--- src/rtl/seq_mult_stream.sv ---
`timescale 1ns/1ps
// -----------------------------------------------------------------------------
// seq_mult_stream
//
// Digit-serial multiplier. It multiplies two operands of n P-bit digits, where
// n is chosen per operation. Operands are signed or unsigned, also chosen per
// operation. The full 2n-digit product is streamed out LSB-first, one P-bit
// digit per output handshake. It uses product scanning: one a_i*b_j term is
// accumulated per cycle. Column k collects all terms with i+j == k.
//
// Ports
//   clk            clock
//   rst_n          asynchronous active-low reset
//   a_i, b_i       operands (low n*P bits used), latched at accept
//   n_digits_i     operand width in digits (0 or > D means D)
//   signed_i       1 = two's-complement operands
//   valid_i        operand valid
//   ready_o        high in IDLE; accept = valid_i & ready_o
//   digit_o        current product digit (registered)
//   digit_valid_o  digit_o valid (registered state decode)
//   digit_ready_i  downstream accepts digit
//   digit_last_o   digit_o is product digit 2n-1
//   busy_o         operation in progress
// -----------------------------------------------------------------------------
module seq_mult_stream #(
  parameter int P         = 2,
  parameter int MAX_WIDTH = 16,
  localparam int D        = MAX_WIDTH / P,
  localparam int NW       = $clog2(D) + 1
) (
  input  logic                 clk,
  input  logic                 rst_n,
  input  logic [MAX_WIDTH-1:0] a_i,
  input  logic [MAX_WIDTH-1:0] b_i,
  input  logic [NW-1:0]        n_digits_i,
  input  logic                 signed_i,
  input  logic                 valid_i,
  output logic                 ready_o,
  output logic [P-1:0]         digit_o,
  output logic                 digit_valid_o,
  input  logic                 digit_ready_i,
  output logic                 digit_last_o,
  output logic                 busy_o
);

  localparam int CW = NW + 1;         // column index reaches 2D-1
  localparam int PW = 2 * P + 2;      // (P+1)x(P+1) signed digit product
  localparam int AW = 2 * P + NW + 1; // column accumulator

  typedef enum logic [1:0] {S_IDLE, S_MAC, S_EMIT} state_t;

  state_t                r_state, w_state_next;
  logic [MAX_WIDTH-1:0]  r_a, r_b;
  logic                  r_signed;
  logic [NW-1:0]         r_n;
  logic [CW-1:0]         r_col;
  logic [NW-1:0]         r_term;
  logic signed [AW-1:0]  r_acc;
  logic [P-1:0]          r_digit;
  logic                  r_last;

  logic [NW-1:0]         w_n_eff;
  logic [CW-1:0]         w_n_ext, w_nm1, w_last_col;
  logic [CW-1:0]         w_i_lo, w_i_hi, w_i, w_j, w_col_inc;
  logic                  w_term_last, w_inc_empty, w_is_last_col;
  logic [P-1:0]          w_a_digs [D];
  logic [P-1:0]          w_b_digs [D];
  logic [P-1:0]          w_a_dig, w_b_dig;
  logic [P:0]            w_a_ext, w_b_ext;
  logic signed [PW-1:0]  w_a_se, w_b_se, w_prod;
  logic signed [AW-1:0]  w_term, w_sum;

  // Zero or oversized digit counts both mean "full width".
  assign w_n_eff = (n_digits_i == '0 || n_digits_i > NW'(D)) ? NW'(D) : n_digits_i;

  // Column bookkeeping: i runs from max(0, k-(n-1)) to min(k, n-1).
  assign w_n_ext       = {1'b0, r_n};
  assign w_nm1         = w_n_ext - CW'(1);
  assign w_last_col    = (w_n_ext << 1) - CW'(1);
  assign w_i_lo        = (r_col > w_nm1) ? (r_col - w_nm1) : '0;
  assign w_i_hi        = (r_col < w_nm1) ? r_col : w_nm1;
  assign w_i           = w_i_lo + {1'b0, r_term};
  assign w_j           = r_col - w_i;
  assign w_term_last   = (w_i == w_i_hi);
  assign w_col_inc     = r_col + CW'(1);
  // Only the top column (2n-1) has no terms.
  assign w_inc_empty   = (w_col_inc == w_last_col);
  assign w_is_last_col = (r_col == w_last_col);

  // Split operands into digit arrays, then select digits i and j by mux.
  for (genvar gi = 0; gi < D; gi++) begin : g_digs
    assign w_a_digs[gi] = r_a[gi*P +: P];
    assign w_b_digs[gi] = r_b[gi*P +: P];
  end

  always_comb begin
    w_a_dig = '0;
    w_b_dig = '0;
    for (int k = 0; k < D; k++) begin
      if (w_i == CW'(k)) w_a_dig = w_a_digs[k];
      if (w_j == CW'(k)) w_b_dig = w_b_digs[k];
    end
  end

  // The top digit of a signed operand carries the sign. All lower digits are
  // unsigned. So each digit becomes a (P+1)-bit signed value.
  assign w_a_ext = {r_signed & (w_i == w_nm1) & w_a_dig[P-1], w_a_dig};
  assign w_b_ext = {r_signed & (w_j == w_nm1) & w_b_dig[P-1], w_b_dig};
  assign w_a_se  = {{(PW-P-1){w_a_ext[P]}}, w_a_ext};
  assign w_b_se  = {{(PW-P-1){w_b_ext[P]}}, w_b_ext};
  assign w_prod  = w_a_se * w_b_se;
  assign w_term  = {{(AW-PW){w_prod[PW-1]}}, w_prod};
  assign w_sum   = r_acc + w_term;

  // FSM: state register
  always_ff @(posedge clk or negedge rst_n) begin
    if (!rst_n) r_state <= S_IDLE;
    else        r_state <= w_state_next;
  end

  // FSM: next state
  always_comb begin
    w_state_next = r_state;
    case (r_state)
      S_IDLE: if (valid_i) w_state_next = S_MAC;
      S_MAC:  if (w_term_last) w_state_next = S_EMIT;
      S_EMIT: begin
        if (digit_ready_i) begin
          if (w_is_last_col)    w_state_next = S_IDLE;
          else if (w_inc_empty) w_state_next = S_EMIT;
          else                  w_state_next = S_MAC;
        end
      end
      default: w_state_next = S_IDLE;
    endcase
  end

  // FSM: outputs (decoded from registered state only)
  always_comb begin
    ready_o       = (r_state == S_IDLE);
    busy_o        = (r_state != S_IDLE);
    digit_valid_o = (r_state == S_EMIT);
    digit_o       = r_digit;
    digit_last_o  = r_last;
  end

  // Datapath
  always_ff @(posedge clk or negedge rst_n) begin
    if (!rst_n) begin
      r_a      <= '0;
      r_b      <= '0;
      r_signed <= 1'b0;
      r_n      <= '0;
      r_col    <= '0;
      r_term   <= '0;
      r_acc    <= '0;
      r_digit  <= '0;
      r_last   <= 1'b0;
    end else begin
      case (r_state)
        S_IDLE: begin
          if (valid_i) begin
            r_a      <= a_i;
            r_b      <= b_i;
            r_signed <= signed_i;
            r_n      <= w_n_eff;
            r_col    <= '0;
            r_term   <= '0;
            r_acc    <= '0;
          end
        end
        S_MAC: begin
          if (w_term_last) begin
            r_digit <= w_sum[P-1:0];
            r_acc   <= w_sum >>> P;
            r_last  <= w_is_last_col;
            r_term  <= '0;
          end else begin
            r_acc  <= w_sum;
            r_term <= r_term + NW'(1);
          end
        end
        S_EMIT: begin
          // While digit_ready_i is low, everything holds.
          if (digit_ready_i) begin
            if (w_is_last_col) begin
              r_last <= 1'b0;
            end else begin
              r_col <= w_col_inc;
              if (w_inc_empty) begin
                // The empty top column is just the remaining carry.
                r_digit <= r_acc[P-1:0];
                r_acc   <= r_acc >>> P;
                r_last  <= 1'b1;
              end
            end
          end
        end
        default: ;
      endcase
    end
  end

endmodule

--- config.mk ---
export PLATFORM = ihp-sg13g2
export DESIGN_NAME = seq_mult_stream
export DESIGN_NICKNAME = d
export VERILOG_FILES = /design/src/rtl/seq_mult_stream.sv
export SDC_FILE = /design/constraint.sdc
export NUM_CORES = 1
export LEC_CHECK = 0
export BUFFER_PORTS_ARGS = -buffer_cell sg13g2_buf_2
export CORE_UTILIZATION = 60
export DETAILED_ROUTE_END_ITERATION = 12
export GPL_TIMING_DRIVEN = 0
export HOLD_SLACK_MARGIN = 0.1
export PLACE_DENSITY = 0.89
export SLEW_MARGIN = 20
export SYNTH_ARGS = -nofsm -noshare
export SYNTH_HDL_FRONTEND = slang
export SYNTH_SLANG_ARGS = --single-unit
--- constraint.sdc ---
create_clock -name clk -period 5.2 [get_ports clk]
set_clock_uncertainty 0.2 [all_clocks]
set_input_delay 1.3 -clock clk [delete_from_list [all_inputs] [get_ports clk]]
set_output_delay 1.3 -clock clk [all_outputs]
set_load 0.1 [all_outputs]
After elaboration in Yosys (flattened, before gate mapping)
Cells that the tools add are included.
{ "op_classes": {"addsub": 8, "n_bitwise": 5, "n_eq_ne": 27, "n_lt_le_gt_ge": 3, "n_reduce_logical": 18, "multipliers": 1, "mux": 48} }
{ "op_table": {"columns": ["op", "count"], "rows": [
  ["2-bit two-way mux", 25],
  ["5-bit by 3-bit == test with 1-bit output, second input constant", 8],
  ["8-bit two-way mux", 4],
  ["9-bit one-hot mux with 3 select lines", 1],
  ["5-bit == test", 5],
  ["5-bit two-way mux", 5],
  ["5-bit by 2-bit == test with 1-bit output, second input constant", 4],
  ["4-bit two-way mux", 3],
  ["5-bit by 1-bit == test with 1-bit output, second input constant", 2],
  ["5-bit zero test", 2],
  ["5-bit one-hot mux with 2 select lines", 1],
  ["5-bit AND reduction", 2],
  ["5-bit subtractor", 2],
  ["9-bit by 6-bit adder with 9-bit output", 1],
  ["9-bit two-way mux", 1],
  ["4-bit one-hot mux with 2 select lines", 1],
  ["4-bit AND reduction", 2],
  ["2-bit nonzero test", 4],
  ["3-bit by 3-bit multiplier with 6-bit output", 1],
  ["2-bit != test, second input constant", 3],
  ["2-bit one-hot mux with 3 select lines", 1],
  ["3-bit AND reduction", 2],
  ["5-bit by 1-bit adder with 5-bit output, second input constant", 1],
  ["5-bit by 4-bit adder with 5-bit output", 1],
  ["other kinds (20)", 28]
]} }
{ "word_totals": {"reg_bits": 60, "input_bits": 41, "output_inout_bits": 6, "wordCells": 121} }

Depth between registers and ports, before layout
Gate-level depths: netlist of the first run.
{ "logic_depth": {"depth_word": 19, "ltp_mapped": 28, "mapped_depth_nobuf": 19} }

Least setup slack after synthesis of the first run
No wires, ideal clock.
{ "synth_timing": {"path_type": "reg2reg", "start": "register r_col[0]", "end": "register r_acc[8]", "synth_period_minus_slack_ns": 3.694, "arrival_time_ns": 3.375, "stages_incl_launch_ff": 26, "path_slack_ns": 1.506, "path_buffers": 6, "setup_ns": 0.119, "path_cell_list": "dfrbpq_1 -> buf_16 -> nand3b_1 -> a221oi_1 -> or3_1 -> buf_8 -> a21oi_1 -> buf_4 -> o21ai_1 -> and2_1 -> buf_8 -> xnor2_1 -> xor2_1 -> mux2_1 -> buf_8 -> nor3_2 -> mux2_1 -> nand4_1 -> xnor2_1 -> a21o_1 -> buf_4 -> and3_2 -> nor4_2 -> a22oi_1 -> mux2_1 -> a21o_1"} }
{ "synth_between": {"elab_chain_cells": 17} }
{ "synth_rtl": {"columns": ["item", "line", "text"], "rows": [
  ["from (decl)", "56", "logic [CW-1:0] r_col;"],
  ["from (signal assigned)", "189", "r_col <= w_col_inc;"],
  ["5-bit subtractor / 5-bit > comparator (equally long branches)", "80", "assign w_i_lo = (r_col > w_nm1) ? (r_col - w_nm1) : '0;"],
  ["5-bit two-way mux", "80", null],
  ["5-bit by 4-bit adder with 5-bit output", "82", "assign w_i = w_i_lo + {1'b0, r_term};"],
  ["5-bit subtractor", "83", "assign w_j = r_col - w_i;"],
  ["5-bit zero test", "101", "if (w_j == CW'(k)) w_b_dig = w_b_digs[k];"],
  ["2-bit two-way mux (8 in a row)", "101", null],
  ["1-bit bitwise AND", "108", "assign w_b_ext = {r_signed & (w_j == w_nm1) & w_b_dig[P-1], w_b_dig};"],
  ["3-bit by 3-bit multiplier with 6-bit output *", "111", "assign w_prod = w_a_se * w_b_se;"],
  ["9-bit by 6-bit adder with 9-bit output *", "113", "assign w_sum = r_acc + w_term;"],
  ["9-bit one-hot mux with 3 select lines *", "160", "case (r_state)"],
  ["to (signal assigned)", "175", "r_acc <= w_sum >>> P;"],
  ["to (signal assigned)", "179", "r_acc <= w_sum;"],
  ["to (signal assigned)", "193", "r_acc <= r_acc >>> P;"],
  ["to (decl)", "58", "logic signed [AW-1:0] r_acc;"]
]} }
Every way passes the cells marked *; elsewhere a longest branch is shown, timed or not.
A chain may end at the register's enable or synchronous reset.

Worst setup path after layout of the first run
{ "layout_timing": {"start": "register r_n[2]", "end": "register r_acc[7]"} }
{ "layout_between": {"elab_chain_cells": 19} }
{ "layout_rtl": {"columns": ["item", "line", "text"], "rows": [
  ["from (decl)", "55", "logic [NW-1:0] r_n;"],
  ["from (signal assigned)", "166", "r_n <= w_n_eff;"],
  ["4-bit by 1-bit subtractor with 5-bit output", "78", "assign w_nm1 = w_n_ext - CW'(1);"],
  ["5-bit subtractor / 5-bit > comparator (equally long branches)", "80", null],
  ["5-bit two-way mux", "80", null],
  ["5-bit by 4-bit adder with 5-bit output", "82", null],
  ["5-bit subtractor", "83", null],
  ["5-bit zero test", "101", null],
  ["2-bit two-way mux (8 in a row)", "101", null],
  ["1-bit bitwise AND", "108", null],
  ["3-bit by 3-bit multiplier with 6-bit output", "111", null],
  ["9-bit by 6-bit adder with 9-bit output", "113", null],
  ["8-bit two-way mux", "173", "if (w_term_last) begin"],
  ["9-bit one-hot mux with 3 select lines", "160", null]
]} }
Several ways; a longest one is shown, not always the timed one.

==> results of run 1 <==
worst min-delay path by stage:
stage / from / to / slack [ps] / depth (start not counted)
3_3_place_gp: digit_o[1]$_DFFE_PN0P_ / digit_o[1]$_DFFE_PN0P_ / 70 / 2
2_1_floorplan: r_b[9]$_DFFE_PN0P_ / r_b[9]$_DFFE_PN0P_ / 100 / 1
6_report: r_a[7]$_DFFE_PN0P_ / r_a[7]$_DFFE_PN0P_ / 120 / 1
3_5_place_dp: digit_o[1]$_DFFE_PN0P_ / digit_o[1]$_DFFE_PN0P_ / 80 / 2
5_1_grt: r_a[2]$_DFFE_PN0P_ / r_a[2]$_DFFE_PN0P_ / 130 / 1
4_1_cts: r_a[7]$_DFFE_PN0P_ / r_a[7]$_DFFE_PN0P_ / 120 / 1
sequential cells by signal, indices dropped and copies added (netlist names):
signal        count
r_state           2
digit_o           2
r_a              16
r_b              16
r_acc             9
r_term            4
digit_last_o      1
r_signed          1
r_col             5
r_n               4
routing by layer:
layer	share of wire (%)	track usage, %	up-vias
Metal2	50	32.1	2895
Metal4	12	1.04	6
Metal5	0.053	0	-
Metal3	38	14.8	479
Metal1	-	-	2925
cell families (layout without fill, tap and decap cells):
group	Yosys count	after routing	synth area share, %
xor+xnor	44	44	5.87
mux	68	68	12.1
simple gates	311	311	26.3
flops	60	60	27.0
buf+inv	106	215	12.5
compound gates	165	165	16.2
through the flow:
stage | instance area [sq um] | cells
2_1_floorplan | 10900 | 754
3_3_place_gp | 11300 | 800
3_5_place_dp | 11600 | 840
4_1_cts | 12000 | 863
5_1_grt | 12000 | 863
6_report | 12000 | 863
placed cells by master, fill, tap and decap left out, types with 6 or more instances in the layout:
cell / count
sg13g2_buf_1: 66
sg13g2_nor2_1: 60
sg13g2_dfrbpq_1: 60
sg13g2_o21ai_1: 59
sg13g2_buf_2: 59
sg13g2_mux2_1: 59
sg13g2_nand2_1: 56
sg13g2_a21oi_1: 42
sg13g2_buf_8: 40
sg13g2_xnor2_1: 34
sg13g2_nand3_1: 31
sg13g2_inv_1: 30
sg13g2_and2_1: 29
sg13g2_a221oi_1: 29
sg13g2_nor3_1: 25
sg13g2_nand2b_1: 21
sg13g2_a22oi_1: 16
sg13g2_a21o_1: 15
sg13g2_nor2b_1: 13
sg13g2_buf_4: 11
sg13g2_nor4_1: 11
sg13g2_xor2_1: 10
sg13g2_nand3b_1: 10
sg13g2_nand4_1: 10
sg13g2_and3_1: 8
sg13g2_or3_1: 7
sg13g2_and4_1: 6
worst max-delay path: cells and delay by family, from the launching register on:
kind / cells / cell delay, ps
and+or+nand+nor: 10 / 1500
buffers and inverters: 11 / 1310
AOI/OAI and AO/OA: 4 / 630
muxes: 2 / 450
xor gates and xnor gates: 2 / 420
DFF: 1 / 200
what timing repair did:
| item | CTS | global route |
|---|---|---|
| resized for setup | 0 | 0 |
| hold endpoints to repair | 2 | 0 |
| hold buffers | 2 | 0 |
layout make-up:
cell class	count	share of cell area, %
multi-input cells	588	54.7
flip-flops and latches	60	24.4
plain buffers	77	9.96
repair buffers	88	6.15
clock buffers	17	3.25
inverters	29	1.36
clock inverters	4	0.181
==> impl_metrics.sql, run 1 <==
INSERT INTO impl_metrics (metric_group, metric, value, unit) VALUES
('clock_tree', 'insertion_delay', '330', 'ps'),
('clock_tree', 'h-tree-depth', '4', ''),
('clock_tree', 'clock_pin_transition_on_the_worst_setup_and_hold_timing_paths', '40', 'ps'),
('outcome', 'violations', 'max-fanout violations', ''),
('route', 'metal2_length', '12.1', 'mm'),
('clock_tree', 'numClockSinks', '60', ''),
('critical_path', 'critPathKind', 'reg2reg', ''),
('outcome', 'run_status', 'finished with violations', ''),
('route', 'routed-wl-metal3', '9.35', 'mm'),
('synth', 'syn_avg_cell_area', '14.4', 'sq um'),
('route', 'routed_wirelength', '24.4', 'mm'),
('route', 'wl_metal4', '2.91', 'mm'),
('timing', 'fin_ws', '343', 'ps'),
('clock_tree', 'cts_buffers', '17', ''),
('timing', 'final.min_clock_period', '4860', 'ps'),
('floorplanning', 'die_height', '170', 'um'),
('synth', 'yosysSeqAreaShare', '27.0', '%'),
('clock_tree', 'maximum_number_of_buffers_from_clock_root_to_sink', '2', ''),
('synth', 'post_synth_inst_count', '754', ''),
('synth', 'synth.top_cells.by_area', 'sg13g2_dfrbpq_1, sg13g2_mux2_1, sg13g2_buf_8', ''),
('critical_path', 'ff2ff_setup_slack', '340', 'ps'),
('grt', 'grt_max_degree', '17', ''),
('critical_path', 'cpMaxStageDelayCell', 'sg13g2_xor2_1', ''),
('run', 'max_cap_violations', '0', ''),
('route', 'dr.pass1.iters', '5', ''),
('timing', 'headroom_to_the_max_slew_limit', '87.6', '%'),
('critical_path', 'crit_fanout', '8', ''),
('critical_path', 'crit-reg2reg-launch', 'r_n[2]$_DFFE_PN0P_', ''),
('critical_path', 'start_kind', 'flip-flop', ''),
('synth', 'synthFlopType', 'sg13g2_dfrbpq_1', ''),
('floorplanning', 'std_cell_rows', '35', ''),
('floorplanning', 'num_io_pins', '47', ''),
('floorplanning', 'initial_utilization', '61.2', '%'),
('placement', 'place.port_buffers', '46', ''),
('timing', 'grt_setup_unrepaired', 'false', ''),
('floorplanning', 'floorplan.die.width', '170', 'um'),
('grt', 'first_global_vias', '5817', ''),
('critical_path', 'critical_path_required', '5200', 'ps'),
('route', 'wire_length_per_cell', '28.3', 'um'),
('cells_and_area', 'area.sequential', '0.00294', 'sq mm'),
('timing', 'slew_violations', '0', ''),
('timing', 'layout_worst_path_cycle_share', '93.4', '%'),
('synth', 'synth_area_leader_cell', 'sg13g2_dfrbpq_1', ''),
('floorplanning', 'n_tap_cell', '0', ''),
('floorplanning', 'coreArea', '0.0178', 'sq mm'),
('synth', 'synth-seq-cells', '60', ''),
('grt', 'globalRouteOverflowTotal', '0', ''),
('clock_tree', 'post_cts.repair.setup_buffers', '0', ''),
('synth', 'synth.yosys.warnings', '1', ''),
('placement', 'place_ws', '422', 'ps'),
('grt', 'grt_use_total', '11.5', '%'),
('critical_path', 'crit_top_cell', 'sg13g2_buf_1', ''),
('cells_and_area', 'areaGrowthSynthToFinish', '10.6', '%'),
('critical_path', 'worst_setup_path_startpoint', 'r_n[2]$_DFFE_PN0P_', ''),
('timing', 'finalSetupViolCount', '0', ''),
('grt', 'grt_antenna_before_repair', '0', ''),
('critical_path', 'worstSetupEndpoint', 'r_acc[7]$_DFFE_PN0P_', ''),
('route', 'route.detailed.drc', '0', ''),
('floorplanning', 'die-area', '0.0288', 'sq mm'),
('timing', 'clock.fmax', '0.206', 'GHz'),
('synth', 'most_used_standard_cells_in_the_synthesized_netlist', 'sg13g2_dfrbpq_1, sg13g2_nor2_1, sg13g2_mux2_1, sg13g2_o21ai_1, sg13g2_nand2_1', ''),
('route', 'initialDrtViolationCount', '654', ''),
('timing', 'number_of_max_fanout_violations_in_the_final_report', '1', ''),
('critical_path', 'end_kind', 'flip-flop', ''),
('cells_and_area', 'fill_cells', '849', ''),
('clock_tree', 'cts_tree', 'done', ''),
('cells_and_area', 'multi_input_area', '0.00659', 'sq mm'),
('critical_path', 'worst-r2r-cell-count', '29', ''),
('cells_and_area', 'post_route_cells_drive_above_1_share', '16.5', '%'),
('critical_path', 'r2r_end', 'r_acc[7]$_DFFE_PN0P_', ''),
('timing', 'timing.setup.tns', '0', 'ps');
Power of run 1 is not shown: default switching activity piles up to over one toggle a cycle in this logic, so the estimate is an artifact.
==> run 2, diff against run 1 <==
- CORE_UTILIZATION: 60 -> 49
- PLACE_DENSITY: 0.89 -> 0.76
==> run 2 against run 1 <==
Compared with the run above: the flow still finishes with violations (max-fanout violations); maximum frequency grew 2.7%; non-clock buffer count unchanged; cell count did not move; via count shrank 7.6%; global-route usage is 2.3 points lower; register-to-register slack improved by 130 ps; design area grew 3.0%; utilization shrank 11 points; sequential share of layout area is 0.70 points lower.
==> impl_metrics.sql, run 2 (synthesized netlist as in run 1, its figures left out) <==
INSERT INTO impl_metrics (metric_group, metric, value, unit) VALUES
('outcome', 'run_status', 'finished with violations', ''),
('outcome', 'violations', 'max-fanout violations', ''),
('placement', 'place_hpwl', '18.1', 'mm'),
('critical_path', 'crit_top_cell', 'sg13g2_buf_1', ''),
('route', 'ant_nets', '0', ''),
('critical_path', 'cpMaxStageDelayCell', 'sg13g2_a221oi_1', ''),
('cells_and_area', 'final_common_cell', 'sg13g2_buf_1', ''),
('grt', 'grt_use_total', '9.13', '%'),
('clock_tree', 'cts_tree', 'done', ''),
('grt', 'grt_max_degree', '17', ''),
('worst_hold_path', 'end_point_of_the_worst_hold_path', 'r_b[9]$_DFFE_PN0P_', ''),
('cells_and_area', 'post_route_cells_drive_above_1_share', '16.5', '%'),
('timing', 'layout_worst_path_cycle_share', '90.9', '%'),
('cells_and_area', 'top_regs', 'r_a: 16 flops, r_b: 16 flops, r_acc: 9 flops', ''),
('clock_tree', 'post_cts.repair.setup_buffers', '0', ''),
('floorplanning', 'die_height', '184', 'um'),
('critical_path', 'critical_path_required', '5180', 'ps'),
('critical_path', 'maximum_single_stage_delay_on_the_critical_path', '260', 'ps'),
('route', 'routed_wirelength', '22.9', 'mm'),
('clock_tree', 'post_cts.resized_instances', '0', ''),
('floorplanning', 'num_io_pins', '47', ''),
('timing', 'slew_of_the_pin_with_the_lowest_slew_margin', '339', 'ps'),
('critical_path', 'critical_path_arrival', '4710', 'ps'),
('critical_path', 'crit-reg2reg-launch', 'r_n[2]$_DFFE_PN0P_', ''),
('route', 'wire_length_per_cell', '26.5', 'um'),
('floorplanning', 'initial_utilization', '49.6', '%'),
('timing', 'finalSetupViolCount', '0', ''),
('critical_path', 'start_kind', 'flip-flop', ''),
('timing', 'headroom_to_the_max_slew_limit', '86.5', '%'),
('timing', 'grt_setup_unrepaired', 'false', ''),
('cells_and_area', 'commonest_cells_after_routing_fill_and_taps_aside', 'sg13g2_buf_1, sg13g2_nor2_1, sg13g2_dfrbpq_1', ''),
('cells_and_area', 'fill_cells', '1236', ''),
('clock_tree', 'numClockSinks', '60', ''),
('route', 'vias_per_cell', '6.75', ''),
('clock_tree', 'cts_buffers', '17', ''),
('grt', 'first_global_vias', '5695', ''),
('floorplanning', 'n_tap_cell', '0', ''),
('timing', 'number_of_max_fanout_violations_in_the_final_report', '1', ''),
('timing', 'final_number_of_hold_violating_endpoints', '0', ''),
('timing', 'clock.fmax', '0.211', 'GHz'),
('critical_path', 'ff2ff_setup_slack', '470', 'ps'),
('route', 'initialDrtViolationCount', '526', ''),
('floorplanning', 'die-area', '0.0339', 'sq mm'),
('placement', 'place.port_buffers', '46', ''),
('critical_path', 'critPathKind', 'reg2reg', ''),
('worst_hold_path', 'min_path_cells', '1', ''),
('route', 'detailroute.via_count', '5825', ''),
('cells_and_area', 'num-nets-final', '902', ''),
('grt', 'globalRouteOverflowTotal', '0', ''),
('clock_tree', 'maximum_number_of_buffers_from_clock_root_to_sink', '2', ''),
('floorplanning', 'floorplan.die.width', '184', 'um'),
('clock_tree', 'clock_pin_transition_on_the_worst_setup_and_hold_timing_paths', '30', 'ps'),
('route', 'dr.pass1.iters', '5', ''),
('timing', 'slew_violations', '0', ''),
('clock_tree', 'cts.root.buffer_cell', 'sg13g2_buf_8', ''),
('critical_path', 'r2r_end', 'r_acc[3]$_DFFE_PN0P_', ''),
('timing', 'timing.setup.tns', '0', 'ps'),
('critical_path', 'cp_num_buf_inv', '14', ''),
('floorplanning', 'coreArea', '0.0219', 'sq mm'),
('grt', 'wire_length_of_the_first_global_routing_pass', '36.4', 'mm'),
('run', 'max_cap_violations', '0', ''),
('critical_path', 'worst_setup_path_startpoint', 'r_n[2]$_DFFE_PN0P_', ''),
('timing', 'final.min_clock_period', '4730', 'ps'),
('clock_tree', 'insertion_delay', '290', 'ps'),
('floorplanning', 'std_cell_rows', '39', ''),
('cells_and_area', 'antenna_cells', '0', ''),
('clock_tree', 'h-tree-depth', '4', ''),
('route', 'route.detailed.drc', '0', ''),
('worst_hold_path', 'worstHoldPathType', 'reg2reg', ''),
('critical_path', 'end_kind', 'flip-flop', ''),
('placement', 'place_congestion', '0.529', ''),
('grt', 'grt_antenna_before_repair', '0', ''),
('worst_hold_path', 'min_from', 'r_b[9]$_DFFE_PN0P_', ''),
('critical_path', 'cp_top_family', 'buffers and inverters', ''),
('critical_path', 'crit_fanout', '8', ''),
('cells_and_area', 'areaGrowthSynthToFinish', '13.9', '%'),
('critical_path', 'worst-r2r-cell-count', '32', '');
## run 2: cell type report
class / count / area (sq um) / area share (%)
Inverter: 29 / 163 / 1.32
Clock inverter: 4 / 21.8 / 0.176
Sequential cell: 60 / 2940 / 23.7
Multi-Input combinational cell: 588 / 6590 / 53.1
Timing Repair Buffer: 88 / 740 / 5.97
Buffer: 77 / 1200 / 9.67
Clock buffer: 17 / 749 / 6.04
## run 2: timing repair
item / in CTS / in global routing
hold buffers: 2 / 0
hold endpoints to repair: 2 / 0
setup endpoints to repair: 0 / 0
## run 2: worst max-delay path by stage
stage          cells past startpoint              endpoint
6_report                          32  r_acc[3]$_DFFE_PN0P_
2_1_floorplan                     25  r_acc[8]$_DFFE_PN0P_
5_1_grt                           31  r_acc[6]$_DFFE_PN0P_
3_5_place_dp                      30  r_acc[6]$_DFFE_PN0P_
4_1_cts                           30  r_acc[6]$_DFFE_PN0P_
3_3_place_gp                      25  r_acc[6]$_DFFE_PN0P_
## run 2: layer usage
layer / wire, um / GRT usage, %
Metal2: 11500 / 23.4
Metal3: 9880 / 13.9
Metal5: 0 / 0
Metal4: 1420 / 0.358
## run 2: per-stage QoR
stage	util, %	area, sq um	hold slack, ps	instances	setup WS, ps
2_1_floorplan	-	10900	96.9	754	1510
3_3_place_gp	51.5	11300	76.0	800	969
3_5_place_dp	52.9	11600	81.4	840	506
4_1_cts	56.5	12400	117	863	470
5_1_grt	56.5	12400	124	863	66.0
6_report	56.5	12400	114	863	472
Power of run 2 is left out for the same reason.
